[config.mk]
export PLATFORM = ihp-sg13g2
export DESIGN_NAME = izigzag_buffer
export DESIGN_NICKNAME = d
export VERILOG_FILES = /design/src/rtl/jpeg_pkg.sv /design/src/rtl/izz_bank_ram.sv /design/src/rtl/izigzag_buffer.sv
export SDC_FILE = /design/constraint.sdc
export NUM_CORES = 1
export LEC_CHECK = 0
export ABC_CLOCK_PERIOD_IN_PS = 3750
export BUFFER_PORTS_ARGS = -buffer_cell sg13g2_buf_2
export CAP_MARGIN = 20
export CORE_UTILIZATION = 60
export DETAILED_ROUTE_END_ITERATION = 8
export PLACE_DENSITY = 0.84
export REMOVE_ABC_BUFFERS = 1
export SYNTH_ARGS = -nofsm -noshare
export SYNTH_HDL_FRONTEND = slang
export SYNTH_SLANG_ARGS = --single-unit
[constraint.sdc]
create_clock -name clk -period 3.75 [get_ports clk]
set_clock_uncertainty 0.1 [all_clocks]
set_input_delay 0.1875 -clock clk [delete_from_list [all_inputs] [get_ports clk]]
set_output_delay 0.1875 -clock clk [all_outputs]
set_load 0.005 [all_outputs]
[src/rtl/jpeg_pkg.sv]
// Constants and types shared by the JPEG coefficient reorder blocks.
// ZIGZAG_TO_RASTER[k] is the raster index (row*8+col) of zigzag position k.
package jpeg_pkg;

  localparam int BLOCK_SIZE = 64;

  localparam logic [5:0] ZIGZAG_TO_RASTER [64] = '{
    6'd0,  6'd1,  6'd8,  6'd16, 6'd9,  6'd2,  6'd3,  6'd10,
    6'd17, 6'd24, 6'd32, 6'd25, 6'd18, 6'd11, 6'd4,  6'd5,
    6'd12, 6'd19, 6'd26, 6'd33, 6'd40, 6'd48, 6'd41, 6'd34,
    6'd27, 6'd20, 6'd13, 6'd6,  6'd7,  6'd14, 6'd21, 6'd28,
    6'd35, 6'd42, 6'd49, 6'd56, 6'd57, 6'd50, 6'd43, 6'd36,
    6'd29, 6'd22, 6'd15, 6'd23, 6'd30, 6'd37, 6'd44, 6'd51,
    6'd58, 6'd59, 6'd52, 6'd45, 6'd38, 6'd31, 6'd39, 6'd46,
    6'd53, 6'd60, 6'd61, 6'd54, 6'd47, 6'd55, 6'd62, 6'd63
  };

  typedef struct packed {
    logic       valid;
    logic       last;
    logic [5:0] pos;
  } dctPort_t;

endpackage

[src/rtl/izz_bank_ram.sv]
// Two 64-entry coefficient banks in one array; address bit 6 selects the bank.
// One write port and one registered read port; only the read register is reset.
module izz_bank_ram #(
  parameter int DATA_WIDTH = 8
) (
  input  logic                  clk,
  input  logic                  rst,
  input  logic                  we,
  input  logic [6:0]            waddr,
  input  logic [DATA_WIDTH-1:0] wdata,
  input  logic                  re,
  input  logic [6:0]            raddr,
  output logic [DATA_WIDTH-1:0] rdata
);

  logic [DATA_WIDTH-1:0] mem [128];
  logic [DATA_WIDTH-1:0] rdata_q;

  always_ff @(posedge clk) begin
    if (we) begin
      mem[waddr] <= wdata;
    end
  end

  always_ff @(posedge clk) begin
    if (rst) begin
      rdata_q <= '0;
    end else if (re) begin
      rdata_q <= mem[raddr];
    end
  end

  assign rdata = rdata_q;

endmodule

[src/rtl/izigzag_buffer.sv]
// Inverse zigzag reorder: zigzag-ordered blocks in, raster-ordered blocks out,
// double-buffered so a new block can be written while the previous one is read.
module izigzag_buffer #(
  parameter int DATA_WIDTH = 8,
  parameter int BLOCK_SIZE = 64
) (
  input  logic                  clk,
  input  logic                  rst,
  input  logic [DATA_WIDTH-1:0] in_data,
  input  logic                  in_valid,
  output logic [DATA_WIDTH-1:0] out_data,
  output logic                  out_valid,
  output logic [5:0]            out_pos,
  output logic                  out_last
);

  import jpeg_pkg::ZIGZAG_TO_RASTER;
  import jpeg_pkg::dctPort_t;

  localparam logic [5:0] LAST_POS = 6'(BLOCK_SIZE - 1);
  localparam logic [0:0] ST_IDLE  = 1'b0;
  localparam logic [0:0] ST_READ  = 1'b1;

  logic [5:0] wr_k_q, wr_k_d;
  logic       wr_bank_q, wr_bank_d;
  logic [1:0] pending_q, pending_d;
  logic [0:0] state_q, state_d;
  logic [5:0] rd_pos_q, rd_pos_d;
  logic       rd_bank_q, rd_bank_d;
  dctPort_t   out_q, out_d;

  logic       wr_en_s, wr_done_s, rd_en_s;
  logic [1:0] pending_set_s, pending_clr_s, other_mask_s;
  logic [6:0] waddr_s, raddr_s;

  // Write side: zigzag counter and bank hand-over
  always_comb begin
    wr_en_s       = in_valid && !rst;
    wr_done_s     = wr_en_s && (wr_k_q == LAST_POS);
    wr_k_d        = wr_en_s ? (wr_k_q + 6'd1) : wr_k_q;
    wr_bank_d     = wr_done_s ? ~wr_bank_q : wr_bank_q;
    pending_set_s = wr_done_s ? (wr_bank_q ? 2'b10 : 2'b01) : 2'b00;
    waddr_s       = {wr_bank_q, ZIGZAG_TO_RASTER[wr_k_q]};
  end

  // Read FSM; a hand-over landing on the final read edge is seen via pending_set_s
  always_comb begin
    state_d       = state_q;
    rd_pos_d      = rd_pos_q;
    rd_bank_d     = rd_bank_q;
    rd_en_s       = 1'b0;
    pending_clr_s = 2'b00;
    other_mask_s  = rd_bank_q ? 2'b01 : 2'b10;
    case (state_q)
      ST_IDLE: begin
        if (pending_q != 2'b00) begin
          state_d   = ST_READ;
          rd_pos_d  = 6'd0;
          rd_bank_d = pending_q[0] ? 1'b0 : 1'b1;
        end else begin
          state_d   = ST_IDLE;
        end
      end
      ST_READ: begin
        rd_en_s = 1'b1;
        if (rd_pos_q == LAST_POS) begin
          pending_clr_s = rd_bank_q ? 2'b10 : 2'b01;
          rd_pos_d      = 6'd0;
          if (((pending_q | pending_set_s) & other_mask_s) != 2'b00) begin
            state_d   = ST_READ;
            rd_bank_d = ~rd_bank_q;
          end else begin
            state_d   = ST_IDLE;
          end
        end else begin
          rd_pos_d = rd_pos_q + 6'd1;
        end
      end
      default: begin
        state_d = ST_IDLE;
      end
    endcase
    pending_d = (pending_q & ~pending_clr_s) | pending_set_s;
    raddr_s   = {rd_bank_q, rd_pos_q};
  end

  // Output sideband aligned with the RAM's registered read data
  always_comb begin
    out_d.valid = rd_en_s;
    out_d.last  = rd_en_s && (rd_pos_q == LAST_POS);
    out_d.pos   = rd_en_s ? rd_pos_q : out_q.pos;
  end

  // State registers
  always_ff @(posedge clk) begin
    if (rst) begin
      wr_k_q    <= 6'd0;
      wr_bank_q <= 1'b0;
      pending_q <= 2'b00;
      state_q   <= ST_IDLE;
      rd_pos_q  <= 6'd0;
      rd_bank_q <= 1'b0;
      out_q     <= '0;
    end else begin
      wr_k_q    <= wr_k_d;
      wr_bank_q <= wr_bank_d;
      pending_q <= pending_d;
      state_q   <= state_d;
      rd_pos_q  <= rd_pos_d;
      rd_bank_q <= rd_bank_d;
      out_q     <= out_d;
    end
  end

  izz_bank_ram #(
    .DATA_WIDTH(DATA_WIDTH)
  ) u_ram (
    .clk  (clk),
    .rst  (rst),
    .we   (wr_en_s),
    .waddr(waddr_s),
    .wdata(in_data),
    .re   (rd_en_s),
    .raddr(raddr_s),
    .rdata(out_data)
  );

  assign out_valid = out_q.valid;
  assign out_last  = out_q.last;
  assign out_pos   = out_q.pos;

endmodule
==> flow_summary.toml, run 1 <==
[cts]
cts_resized = 0
clock_path_buffers = 4
cts_buffers = 182
clk_pin_slew_ps = 20
cts_sinks = 1057
cts_tree = "built"
insertion_delay_ps = 420
cts-root-buf = "buf_16"
htree_levels = 5

[sta]
slew_violations = 0
period_needed_ps = 3220
worst_pin_slew_ps = 946
drv_fanout = 1
relSlewSlack_pct = 62.3
rsz0062_at_grt = "false"
setup_violations = 0
final.period_utilization_pct = 85.8
fmax_ghz = 0.311
hold_viol = 0
layout_setup_ws_ps = 534

[route]
ant_nets = 0
wl_metal2_mm = 95.4
routed-wl-metal3_mm = 88.1
drc = 0
vias = 33694
vias_per_cell = 6.59
drt_pass1_iterations = 5
drt_iter0_markers = 2359
wl_metal4_mm = 9.83
wire_per_inst_um = 37.9
wirelength_mm = 194

[placed_design]
dp_slack_ps = 710
dp_hpwl_mm = 142
portBuffers = 26
gp_congestion = 0.558
dp.cells = 4915

[pwr]
p_clk_share_pct = 39.7
power_density_nw_per_um2 = 251
switching_power_w = 0.00409
sw_frac_of_total_pct = 15.0
power.share.combinational_pct = 2.8
max-vdd-ir-drop_uv = 5520
p_seq_share_pct = 57.4
p_int_w = 0.0232
leakagePower_nw = 3760

[min_path]
hold_path.class = "input pin to flip-flop"

[final_layout]
final_cell_count_no_fill = 5113
final_layout_size_suffix_gt1_share_pct = 5.67
nNetsFinal = 5119
antenna_cells = 0
area_growth_pct = 15.2

[global_route]
antenna_found_initial = 0
first_global_vias = 34953
grt_pass1_wl_mm = 284
grt_max_degree = 17
grtUsageTotal_pct = 13.3
grt_overflow_total = 0

[logic_synthesis]
synth_area_leader_cell = "dfrbpq_1"
ys.flop_type = "dfrbpq_1"
seq_area_frac_synth_pct = 54.9
synth-seq-cells = 1057
syn_area_per_cell_sq_um = 24.4
ys_warn_count = 1
synth_top_area_share_pct = 54.9
syn_inst = 3858
yosysMostFrequentCell = "mux2_1"
synthTopCellsByArea = "dfrbpq_1 55%, mux2_1 20%, mux4_1 8.0%, buf_4 2.5%, o21ai_1 1.8%"
yosysUniqueCellTypes = 38
synth_common_cells = "1060 x mux2_1, 1057 x dfrbpq_1, 197 x mux4_1"
synth_area_sq_um = 94300

[critical_path]
path_buf_inv = 4
cp_common_cell = "buf_1"
worstPathRequired_ps = 3930
crit_fanout = 8
critPathSlowestCell = "a221oi_1"
worst_ep_arrival_time_ps = 3390
criticalPathCategory = "flip-flop to flip-flop"
end_kind = "flip-flop"
cp_cell_sequence = "buf_1 -> buf_1 -> nor2b_1 -> nor2_1 -> nor3_1 -> o21ai_1 -> a221oi_1 -> buf_1 -> nand4_1 -> buf_1 -> mux2_1"
critical_path.top_delay_family = "buffers and inverters"
critPathMaxStageDelay_ps = 610
worst_setup_path_start_kind = "flip-flop"

[die]
die_y_um = 431
num_io_pins = 27
die_area_sq_um = 186000
die_x_um = 431
tap_cells = 0
initial_utilization_pct = 60.6
core_area_sq_um = 156000
rows = 104

[outcome]
violations = "fanout limit"
outcome = "complete, but fails checks"

[run]
maxCapViolations = 0
[sequential cells by signal, indices dropped and copies added, names as in the netlist]
signal       flops
u_ram.mem     1024
u_ram.rdata      8
out_pos          6
rd_pos_q         6
wr_k_q           6
pending_q        2
out_last         1
out_valid        1
rd_bank_q        1
state_q          1
wr_bank_q        1
[metrics by stage]
step / hold slack, ps / power, W / setup TNS [ps] / instance area, sq um / utilization (%)
after floorplan: 140 / 0.0162 / -115220 / 96400 / -
after global placement: 206 / 0.0165 / 0 / 100000 / 64.2
after detailed placement: 207 / 0.0165 / 0 / 100000 / 64.2
after CTS: 33.1 / 0.0272 / 0 / 109000 / 69.8
after global routing: 24.5 / 0.0277 / 0 / 109000 / 69.8
final: 66.3 / 0.0273 / 0 / 109000 / 69.8
[cells in the final DEF (no fill, tap or decap), types with 5 or more instances in the layout]
cell type      Yosys  final
mux4_1           197    197
a21o_1            19     19
dfrbpq_1        1057   1057
nor4_1             8      8
inv_1             10     11
nand2_1          142    142
o21ai_1          187    187
nor2_1            93     93
nand3b_1           7      7
and2_1            14     14
buf_2             98     49
a221oi_1          74     74
a21oi_1           51     51
nand3_1           66     66
or3_1              5      5
nand4_1           24     24
nor2_2            16     16
tiehi              1   1057
a22oi_1           52     52
nor2b_2            5      5
or2_1             14     14
nand2b_1         170    170
xnor2_1           11     11
nor2b_1           26     26
buf_1            176    429
buf_16             4    188
nor3_1            31     31
mux2_1          1060   1060
dlygate4sd3_1      0      9
nor3_2            25     25
[worst register-to-register path, stage delays in order (launching register included)]
cell and delay (ps):
dfrbpq_1 260, buf_1 170, buf_1 180, nor2b_1 290
nor2_1 80, nor3_1 160, o21ai_1 140, a221oi_1 610
buf_1 360, nand4_1 250, buf_1 310, mux2_1 210
[layer usage]
metal	part of all wire (%)	vias up	track usage, %
Metal2	49	16029	31.1
Metal1	-	16390	-
Metal5	0.31	-	0.0661
Metal3	45	1226	22.1
Metal4	5.1	49	0.674
[worst paths after layout]
| path | start | endpoint | slack [ps] | cells past startpoint |
|---|---|---|---|---|
| worst max register to register | wr_k_q[2]$_SDFFE_PP0P_ | u_ram.mem[27][6]$_DFFE_PP_ | 530 | 11 |
| worst min register to register | u_ram.mem[7][4]$_DFFE_PP_ | u_ram.mem[7][4]$_DFFE_PP_ | 210 | 1 |
| worst max-delay path | wr_k_q[2]$_SDFFE_PP0P_ | u_ram.mem[27][6]$_DFFE_PP_ | 530 | 11 |
| worst min-delay path | in_data[7] | u_ram.mem[78][7]$_DFFE_PP_ | 70 | 2 |
[power by group through the flow]
stage	Clock (W)	Combinational, W	Sequential, W
global placement	0	0.000708	0.0158
finish	0.0108	0.000772	0.0157
floorplan	0	0.000426	0.0158
global route	0.0112	0.000842	0.0157
detailed placement	0	0.000719	0.0158
CTS	0.0108	0.000737	0.0157
[cells by family after synthesis]
family / share of synthesized area (%)
multiplexers: 28.4
flip-flops: 54.9
AND/OR/NAND/NOR: 6.22
buffers and inverters: 5.99
AO/OA/AOI/OAI: 4.28
XOR/XNOR: 0.216
other: 0.00770
[timing repair]
| action | in CTS | in global routing |
|---|---|---|
| setup buffers | 0 | 0 |
| hold endpoints to repair | 27 | 0 |
| hold buffers | 9 | 0 |
[cell type report]
class | instances | area (sq um)
flip-flops and latches | 1057 | 51800
repair buffers | 488 | 3720
tie cells | 1057 | 7670
clock inverters | 1 | 5.44
multi-input cells | 2308 | 36900
inverters | 14 | 83.5
clock buffers | 188 | 8530
fillers | 6071 | 47000
(Power assumes the default switching activity.)
==> run 2, diff against run 1 <==
--- a/config.mk
+++ b/config.mk
@@ -5,13 +5,14 @@
 export SDC_FILE = /design/constraint.sdc
 export NUM_CORES = 1
 export LEC_CHECK = 0
-export ABC_CLOCK_PERIOD_IN_PS = 3750
+export ABC_CLOCK_PERIOD_IN_PS = 2930
 export BUFFER_PORTS_ARGS = -buffer_cell sg13g2_buf_2
 export CAP_MARGIN = 20
-export CORE_UTILIZATION = 60
+export CORE_UTILIZATION = 56
 export DETAILED_ROUTE_END_ITERATION = 8
-export PLACE_DENSITY = 0.84
+export PLACE_DENSITY = 0.82
 export REMOVE_ABC_BUFFERS = 1
+export SETUP_SLACK_MARGIN = 0.3
 export SYNTH_ARGS = -nofsm -noshare
 export SYNTH_HDL_FRONTEND = slang
 export SYNTH_SLANG_ARGS = --single-unit
==> constraint.sdc (replaced) <==
create_clock -name clk -period 2.93 [get_ports clk]
set_clock_uncertainty 0.1 [all_clocks]
set_input_delay 0.1465 -clock clk [delete_from_list [all_inputs] [get_ports clk]]
set_output_delay 0.1465 -clock clk [all_outputs]
set_load 0.005 [all_outputs]
==> flow_summary.toml, run 2 (synthesis gave the netlist of run 1 again) <==
[pwr]
power_density_nw_per_um2 = 318
p_clk_share_pct = 39.7
power.share.combinational_pct = 2.9
design_power_total_w = 0.0349
max-vdd-ir-drop_uv = 7350
sw_frac_of_total_pct = 15.0
p_int_w = 0.0296
p_seq_share_pct = 57.4
switching_power_w = 0.00525
leakagePower_nw = 4410

[sta]
worst_pin_slew_ps = 550
rsz0062_at_grt = "true"
fmax_ghz = 0.388
setup_violations = 0
relSlewSlack_pct = 78.1
drv_fanout = 1
hold_viol = 0
final.period_utilization_pct = 87.9
setup_tns_ps = 0
period_needed_ps = 2580
slew_violations = 0

[global_route]
grt_pass1_wl_mm = 286
antenna_found_initial = 1
first_global_vias = 35050
grtUsageTotal_pct = 12.6
grt_max_degree = 17
grt_overflow_total = 0

[route]
drt_pass1_iterations = 5
drc = 0
vias_per_cell = 6.53
drt_iter0_markers = 2399
ant_nets = 0
vias = 33891
wirelength_mm = 196
wire_per_inst_um = 37.8

[final_layout]
area_growth_pct = 16.4
final_cell_mix = "1060 x mux2_1, 1057 x tiehi, 1056 x dfrbpq_1"
fin_area_sq_um = 110000
largest_register = "u_ram.mem"
final_layout_size_suffix_gt1_share_pct = 8.03
utilization_pct = 65.6
antenna_cells = 0
nNetsFinal = 5197
final_common_cell = "mux2_1"
largest_reg_flops = 1024

[critical_path]
crit_fanout = 8
critPathLaunch = "wr_k_q[2]$_SDFFE_PP0P_"
critical_path.top_delay_family = "simple AND/OR/NAND/NOR gates"
path_buf_inv = 3
worst_setup_path_start_kind = "flip-flop"
setup.worst_path.end = "u_ram.mem[18][3]$_DFFE_PP_"
criticalPathCategory = "flip-flop to flip-flop"
worstPathRequired_ps = 3110
rr_worst_depth = 10
worstReg2RegEnd = "u_ram.mem[18][3]$_DFFE_PP_"
cp_common_cell = "buf_1"
end_kind = "flip-flop"
reg2reg_slack_ps = 350
worst_ep_arrival_time_ps = 2760
r2r-start = "wr_k_q[2]$_SDFFE_PP0P_"
cp.depth = 10
cp_cell_sequence = "buf_1 -> nor2b_1 -> nand3_1 -> a21oi_1 -> a221oi_1 -> buf_1 -> nor3_1 -> buf_1 -> nand2_1 -> mux2_1"
critPathSlowestCell = "nand2_1"
critPathMaxStageDelay_ps = 470

[die]
die_area_sq_um = 198000
tap_cells = 0
die_x_um = 445
initial_utilization_pct = 56.3
rows = 108
die_y_um = 445
num_io_pins = 27
core_area_sq_um = 167000

[outcome]
outcome = "complete, but fails checks"
violations = "fanout limit"

[placed_design]
portBuffers = 26
dpl_cell_area_sq_um = 101000
gp_congestion = 0.567
dp_hpwl_mm = 144

[cts]
cts_tree = "built"
htree_levels = 5
cts_buffers = 182
cts-root-buf = "buf_16"
clk_pin_slew_ps = 20
insertion_delay_ps = 430
clock_path_buffers = 4
cts_sinks = 1057

[run]
maxCapViolations = 0

[min_path]
hold_path.class = "input pin to flip-flop"
## run 2: changes by cell type in the layout (fill, tap and decap cells not counted), sizes merged
cell | previous run | this run
dlygate4sd3 | 9 | 8
buf | 667 | 746
## run 2: power by group through the flow
stage          combinational [W]  clock, W  sequential (W)
6_report                 0.00100    0.0139          0.0200
5_1_grt                  0.00108    0.0144          0.0200
4_1_cts                 0.000949    0.0138          0.0200
3_5_place_dp            0.000931         0          0.0202
3_3_place_gp            0.000913         0          0.0202
2_1_floorplan           0.000545         0          0.0202
## run 2: area by class of cell
cell class	count	area (sq um)
Fill cell	7071	57600
Multi-Input combinational cell	2308	37000
Sequential cell	1057	51800
Clock inverter	1	5.44
Tie cell	1057	7670
Clock buffer	188	8530
Inverter	14	83.5
Timing Repair Buffer	566	4680
## run 2: how the worst min path moves through the flow
stage | start | end | slack [ps] | cells past startpoint
finish | in_data[6] | u_ram.mem[28][6]$_DFFE_PP_ | 80 | 3
detailed placement | u_ram.mem[77][7]$_DFFE_PP_ | u_ram.mem[77][7]$_DFFE_PP_ | 210 | 1
floorplan | rst | out_pos[0]$_SDFFE_PP0P_ | 100 | 1
global placement | out_pos[2]$_SDFFE_PP0P_ | out_pos[2]$_SDFFE_PP0P_ | 200 | 2
global route | in_data[6] | u_ram.mem[24][6]$_DFFE_PP_ | 70 | 3
CTS | in_data[3] | u_ram.mem[87][3]$_DFFE_PP_ | 30 | 3
## run 2: timing repair
action	in CTS	in global routing
setup buffers	6	13
hold endpoints to repair	27	1
hold buffers	7	1
gates resized for setup	11	51
pin swaps	3	6
setup endpoints to repair	168	710
## run 2: per-stage QoR
step | std cells | hold WS, ps | worst slack (ps)
final | 5191 | 81.8 | 353
after global routing | 5191 | 65.5 | 155
after CTS | 5177 | 28.1 | 214
after detailed placement | 4975 | 207 | 122
after global placement | 4974 | 199 | 235
after floorplan | 4436 | 99.2 | -6920
## run 2: worst register-to-register path: stages, from the launching register on
cell and delay, ps:
dfrbpq_1 260, buf_1 140, nor2b_1 310, nand3_1 150
a21oi_1 110, a221oi_1 100, buf_1 140, nor3_1 130
buf_1 310, nand2_1 480, mux2_1 230
## run 2: routing by layer
metal | wire [um] | share of wire, % | global-route usage, %
Metal2 | 96800 | 49 | 29.4
Metal3 | 87800 | 45 | 20.6
Metal4 | 10800 | 5.5 | 1.14
Metal5 | 838 | 0.43 | 0.136
==> run 3, diff against run 2 <==
--- a/config.mk
+++ b/config.mk
@@ -8,11 +8,12 @@
 export ABC_CLOCK_PERIOD_IN_PS = 2930
 export BUFFER_PORTS_ARGS = -buffer_cell sg13g2_buf_2
 export CAP_MARGIN = 20
-export CORE_UTILIZATION = 56
+export CORE_UTILIZATION = 32
 export DETAILED_ROUTE_END_ITERATION = 8
-export PLACE_DENSITY = 0.82
+export PLACE_DENSITY = 0.53
 export REMOVE_ABC_BUFFERS = 1
 export SETUP_SLACK_MARGIN = 0.3
+export SLEW_MARGIN = 30
 export SYNTH_ARGS = -nofsm -noshare
 export SYNTH_HDL_FRONTEND = slang
 export SYNTH_SLANG_ARGS = --single-unit
==> flow_summary.toml, run 3 (synthesis gave the netlist of run 1 again) <==
[outcome]
outcome = "complete, but fails checks"
violations = "fanout limit"

[critical_path]
worst_setup_path_start_kind = "flip-flop"
worstPathRequired_ps = 3140
crit_fanout = 8
worstReg2RegEnd = "u_ram.mem[48][1]$_DFFE_PP_"
end_kind = "flip-flop"
critPathLaunch = "wr_k_q[2]$_SDFFE_PP0P_"
reg2reg_slack_ps = 380
worst_ep_arrival_time_ps = 2760
rr_worst_depth = 13
r2r-start = "wr_k_q[2]$_SDFFE_PP0P_"
setup.worst_path.end = "u_ram.mem[48][1]$_DFFE_PP_"
criticalPathCategory = "flip-flop to flip-flop"

[sta]
setup_violations = 0
holdWs_ps = 48.9
slew_violations = 0
relSlewSlack_pct = 76.2
layout_setup_ws_ps = 379
fmax_ghz = 0.392
hold_viol = 0
final.period_utilization_pct = 87.1
rsz0062_at_grt = "false"
period_needed_ps = 2550
worst_pin_slew_ps = 596
setup_tns_ps = 0
drv_fanout = 2

[route]
vias = 32393
routed-wl-metal3_mm = 102
drc = 0
drt_iter0_markers = 1702
wire_per_inst_um = 40.4
wl_metal2_mm = 105
wirelength_mm = 212
vias_per_cell = 6.16
ant_nets = 0
drt_pass1_iterations = 5
routed.top_layer = "Metal5"
wl_metal4_mm = 4.67

[cts]
cts_buffers = 182
htree_levels = 5
cts_tree = "built"
cts-root-buf = "buf_16"
clk_pin_slew_ps = 30
insertion_delay_ps = 440
cts_sinks = 1057
clock_path_buffers = 4

[pwr]
p_clk_share_pct = 40.0
p_seq_share_pct = 57.2
power_density_nw_per_um2 = 318
sw_frac_of_total_pct = 15.3
switching_power_w = 0.00538
max-vdd-ir-drop_uv = 4720
p_int_w = 0.0297
power.share.combinational_pct = 2.9
leakagePower_nw = 12100

[placed_design]
dp_slack_ps = 165
portBuffers = 26
gp_congestion = 0.475
dp_hpwl_mm = 160

[die]
die_x_um = 578
tap_cells = 0
core_area_sq_um = 293000
rows = 143
initial_utilization_pct = 32.2
num_io_pins = 27
die_area_sq_um = 334000
die_y_um = 578

[run]
maxCapViolations = 0

[global_route]
first_global_vias = 35033
grt_pass1_wl_mm = 300
grt_max_degree = 17
grt_overflow_total = 0
grtUsageTotal_pct = 8.04
antenna_found_initial = 4

[final_layout]
final_layout_size_suffix_gt1_share_pct = 8.21
final_common_cell = "mux2_1"
largest_register = "u_ram.mem"
largest_reg_flops = 1024
area_growth_pct = 16.9
nNetsFinal = 5256
final_cell_mix = "1060 x mux2_1, 1057 x tiehi, 1055 x dfrbpq_1"

[min_path]
hold_path.class = "input pin to flip-flop"
==> run 3: changes by cell type in the layout (fill, tap and decap cells not counted), sizes merged <==
cell | before | now
buf | 746 | 805
antennanp | 0 | 5
==> run 3: worst max-delay path: stages, from the launching register on <==
cell	delay, ps
dfrbpq_1	250
buf_1	180
buf_1	170
or2_1	120
o21ai_1	80
a22oi_1	190
nand4_1	150
buf_2	130
buf_1	90
nor2b_1	130
buf_1	270
nand2_1	90
buf_1	270
mux2_1	200
==> run 3: worst min path at each step <==
stage	start	end	cells past startpoint	slack, ps
2_1_floorplan	rst	out_pos[0]$_SDFFE_PP0P_	1	100
3_3_place_gp	out_pos[5]$_SDFFE_PP0P_	out_pos[5]$_SDFFE_PP0P_	2	190
3_5_place_dp	out_pos[5]$_SDFFE_PP0P_	out_pos[5]$_SDFFE_PP0P_	2	200
4_1_cts	in_data[5]	u_ram.mem[95][5]$_DFFE_PP_	2	8
5_1_grt	in_data[5]	u_ram.mem[95][5]$_DFFE_PP_	2	20
6_report	in_data[5]	u_ram.mem[95][5]$_DFFE_PP_	2	50
==> run 3: power by group through the flow <==
stage	registers (W)	clock network [W]	logic, W
2_1_floorplan	0.0202	0	0.000545
3_3_place_gp	0.0202	0	0.000977
6_report	0.0200	0.0140	0.00100
4_1_cts	0.0200	0.0141	0.000993
5_1_grt	0.0200	0.0147	0.00111
3_5_place_dp	0.0202	0	0.000978
==> run 3: per-stage QoR <==
step	std cells	util [%]	cell area, sq um	total power [W]
final	5255	37.6	110000	0.0350
after detailed placement	5034	34.5	101000	0.0212
after global placement	5034	34.5	101000	0.0212
after floorplan	4436	-	96400	0.0207
after CTS	5236	37.4	110000	0.0351
after global routing	5250	37.6	110000	0.0359
==> run 3: final cells by class <==
cell class	instances	area, sq um
clock buffers	188	8530
repair buffers	625	5150
fillers	17623	183000
flip-flops and latches	1057	51800
clock inverters	1	5.44
tie cells	1057	7670
inverters	14	83.5
multi-input cells	2308	36900
diodes	5	27.2
==> run 3: routing by layer <==
metal | vias to the layer above | GRT usage, %
Metal2 | 15198 | 18.1
Metal1 | 16668 | -
Metal4 | 27 | 0.112
Metal5 | - | 0.0463
Metal3 | 500 | 14.2
==> run 3: repair_timing <==
action / in CTS / in global routing
gates resized for setup: 3 / 55
hold endpoints to repair: 33 / 0
setup buffers: 5 / 14
endpoints found under the setup margin: 103 / 597
hold buffers: 8 / 0
pin swaps: 2 / 8
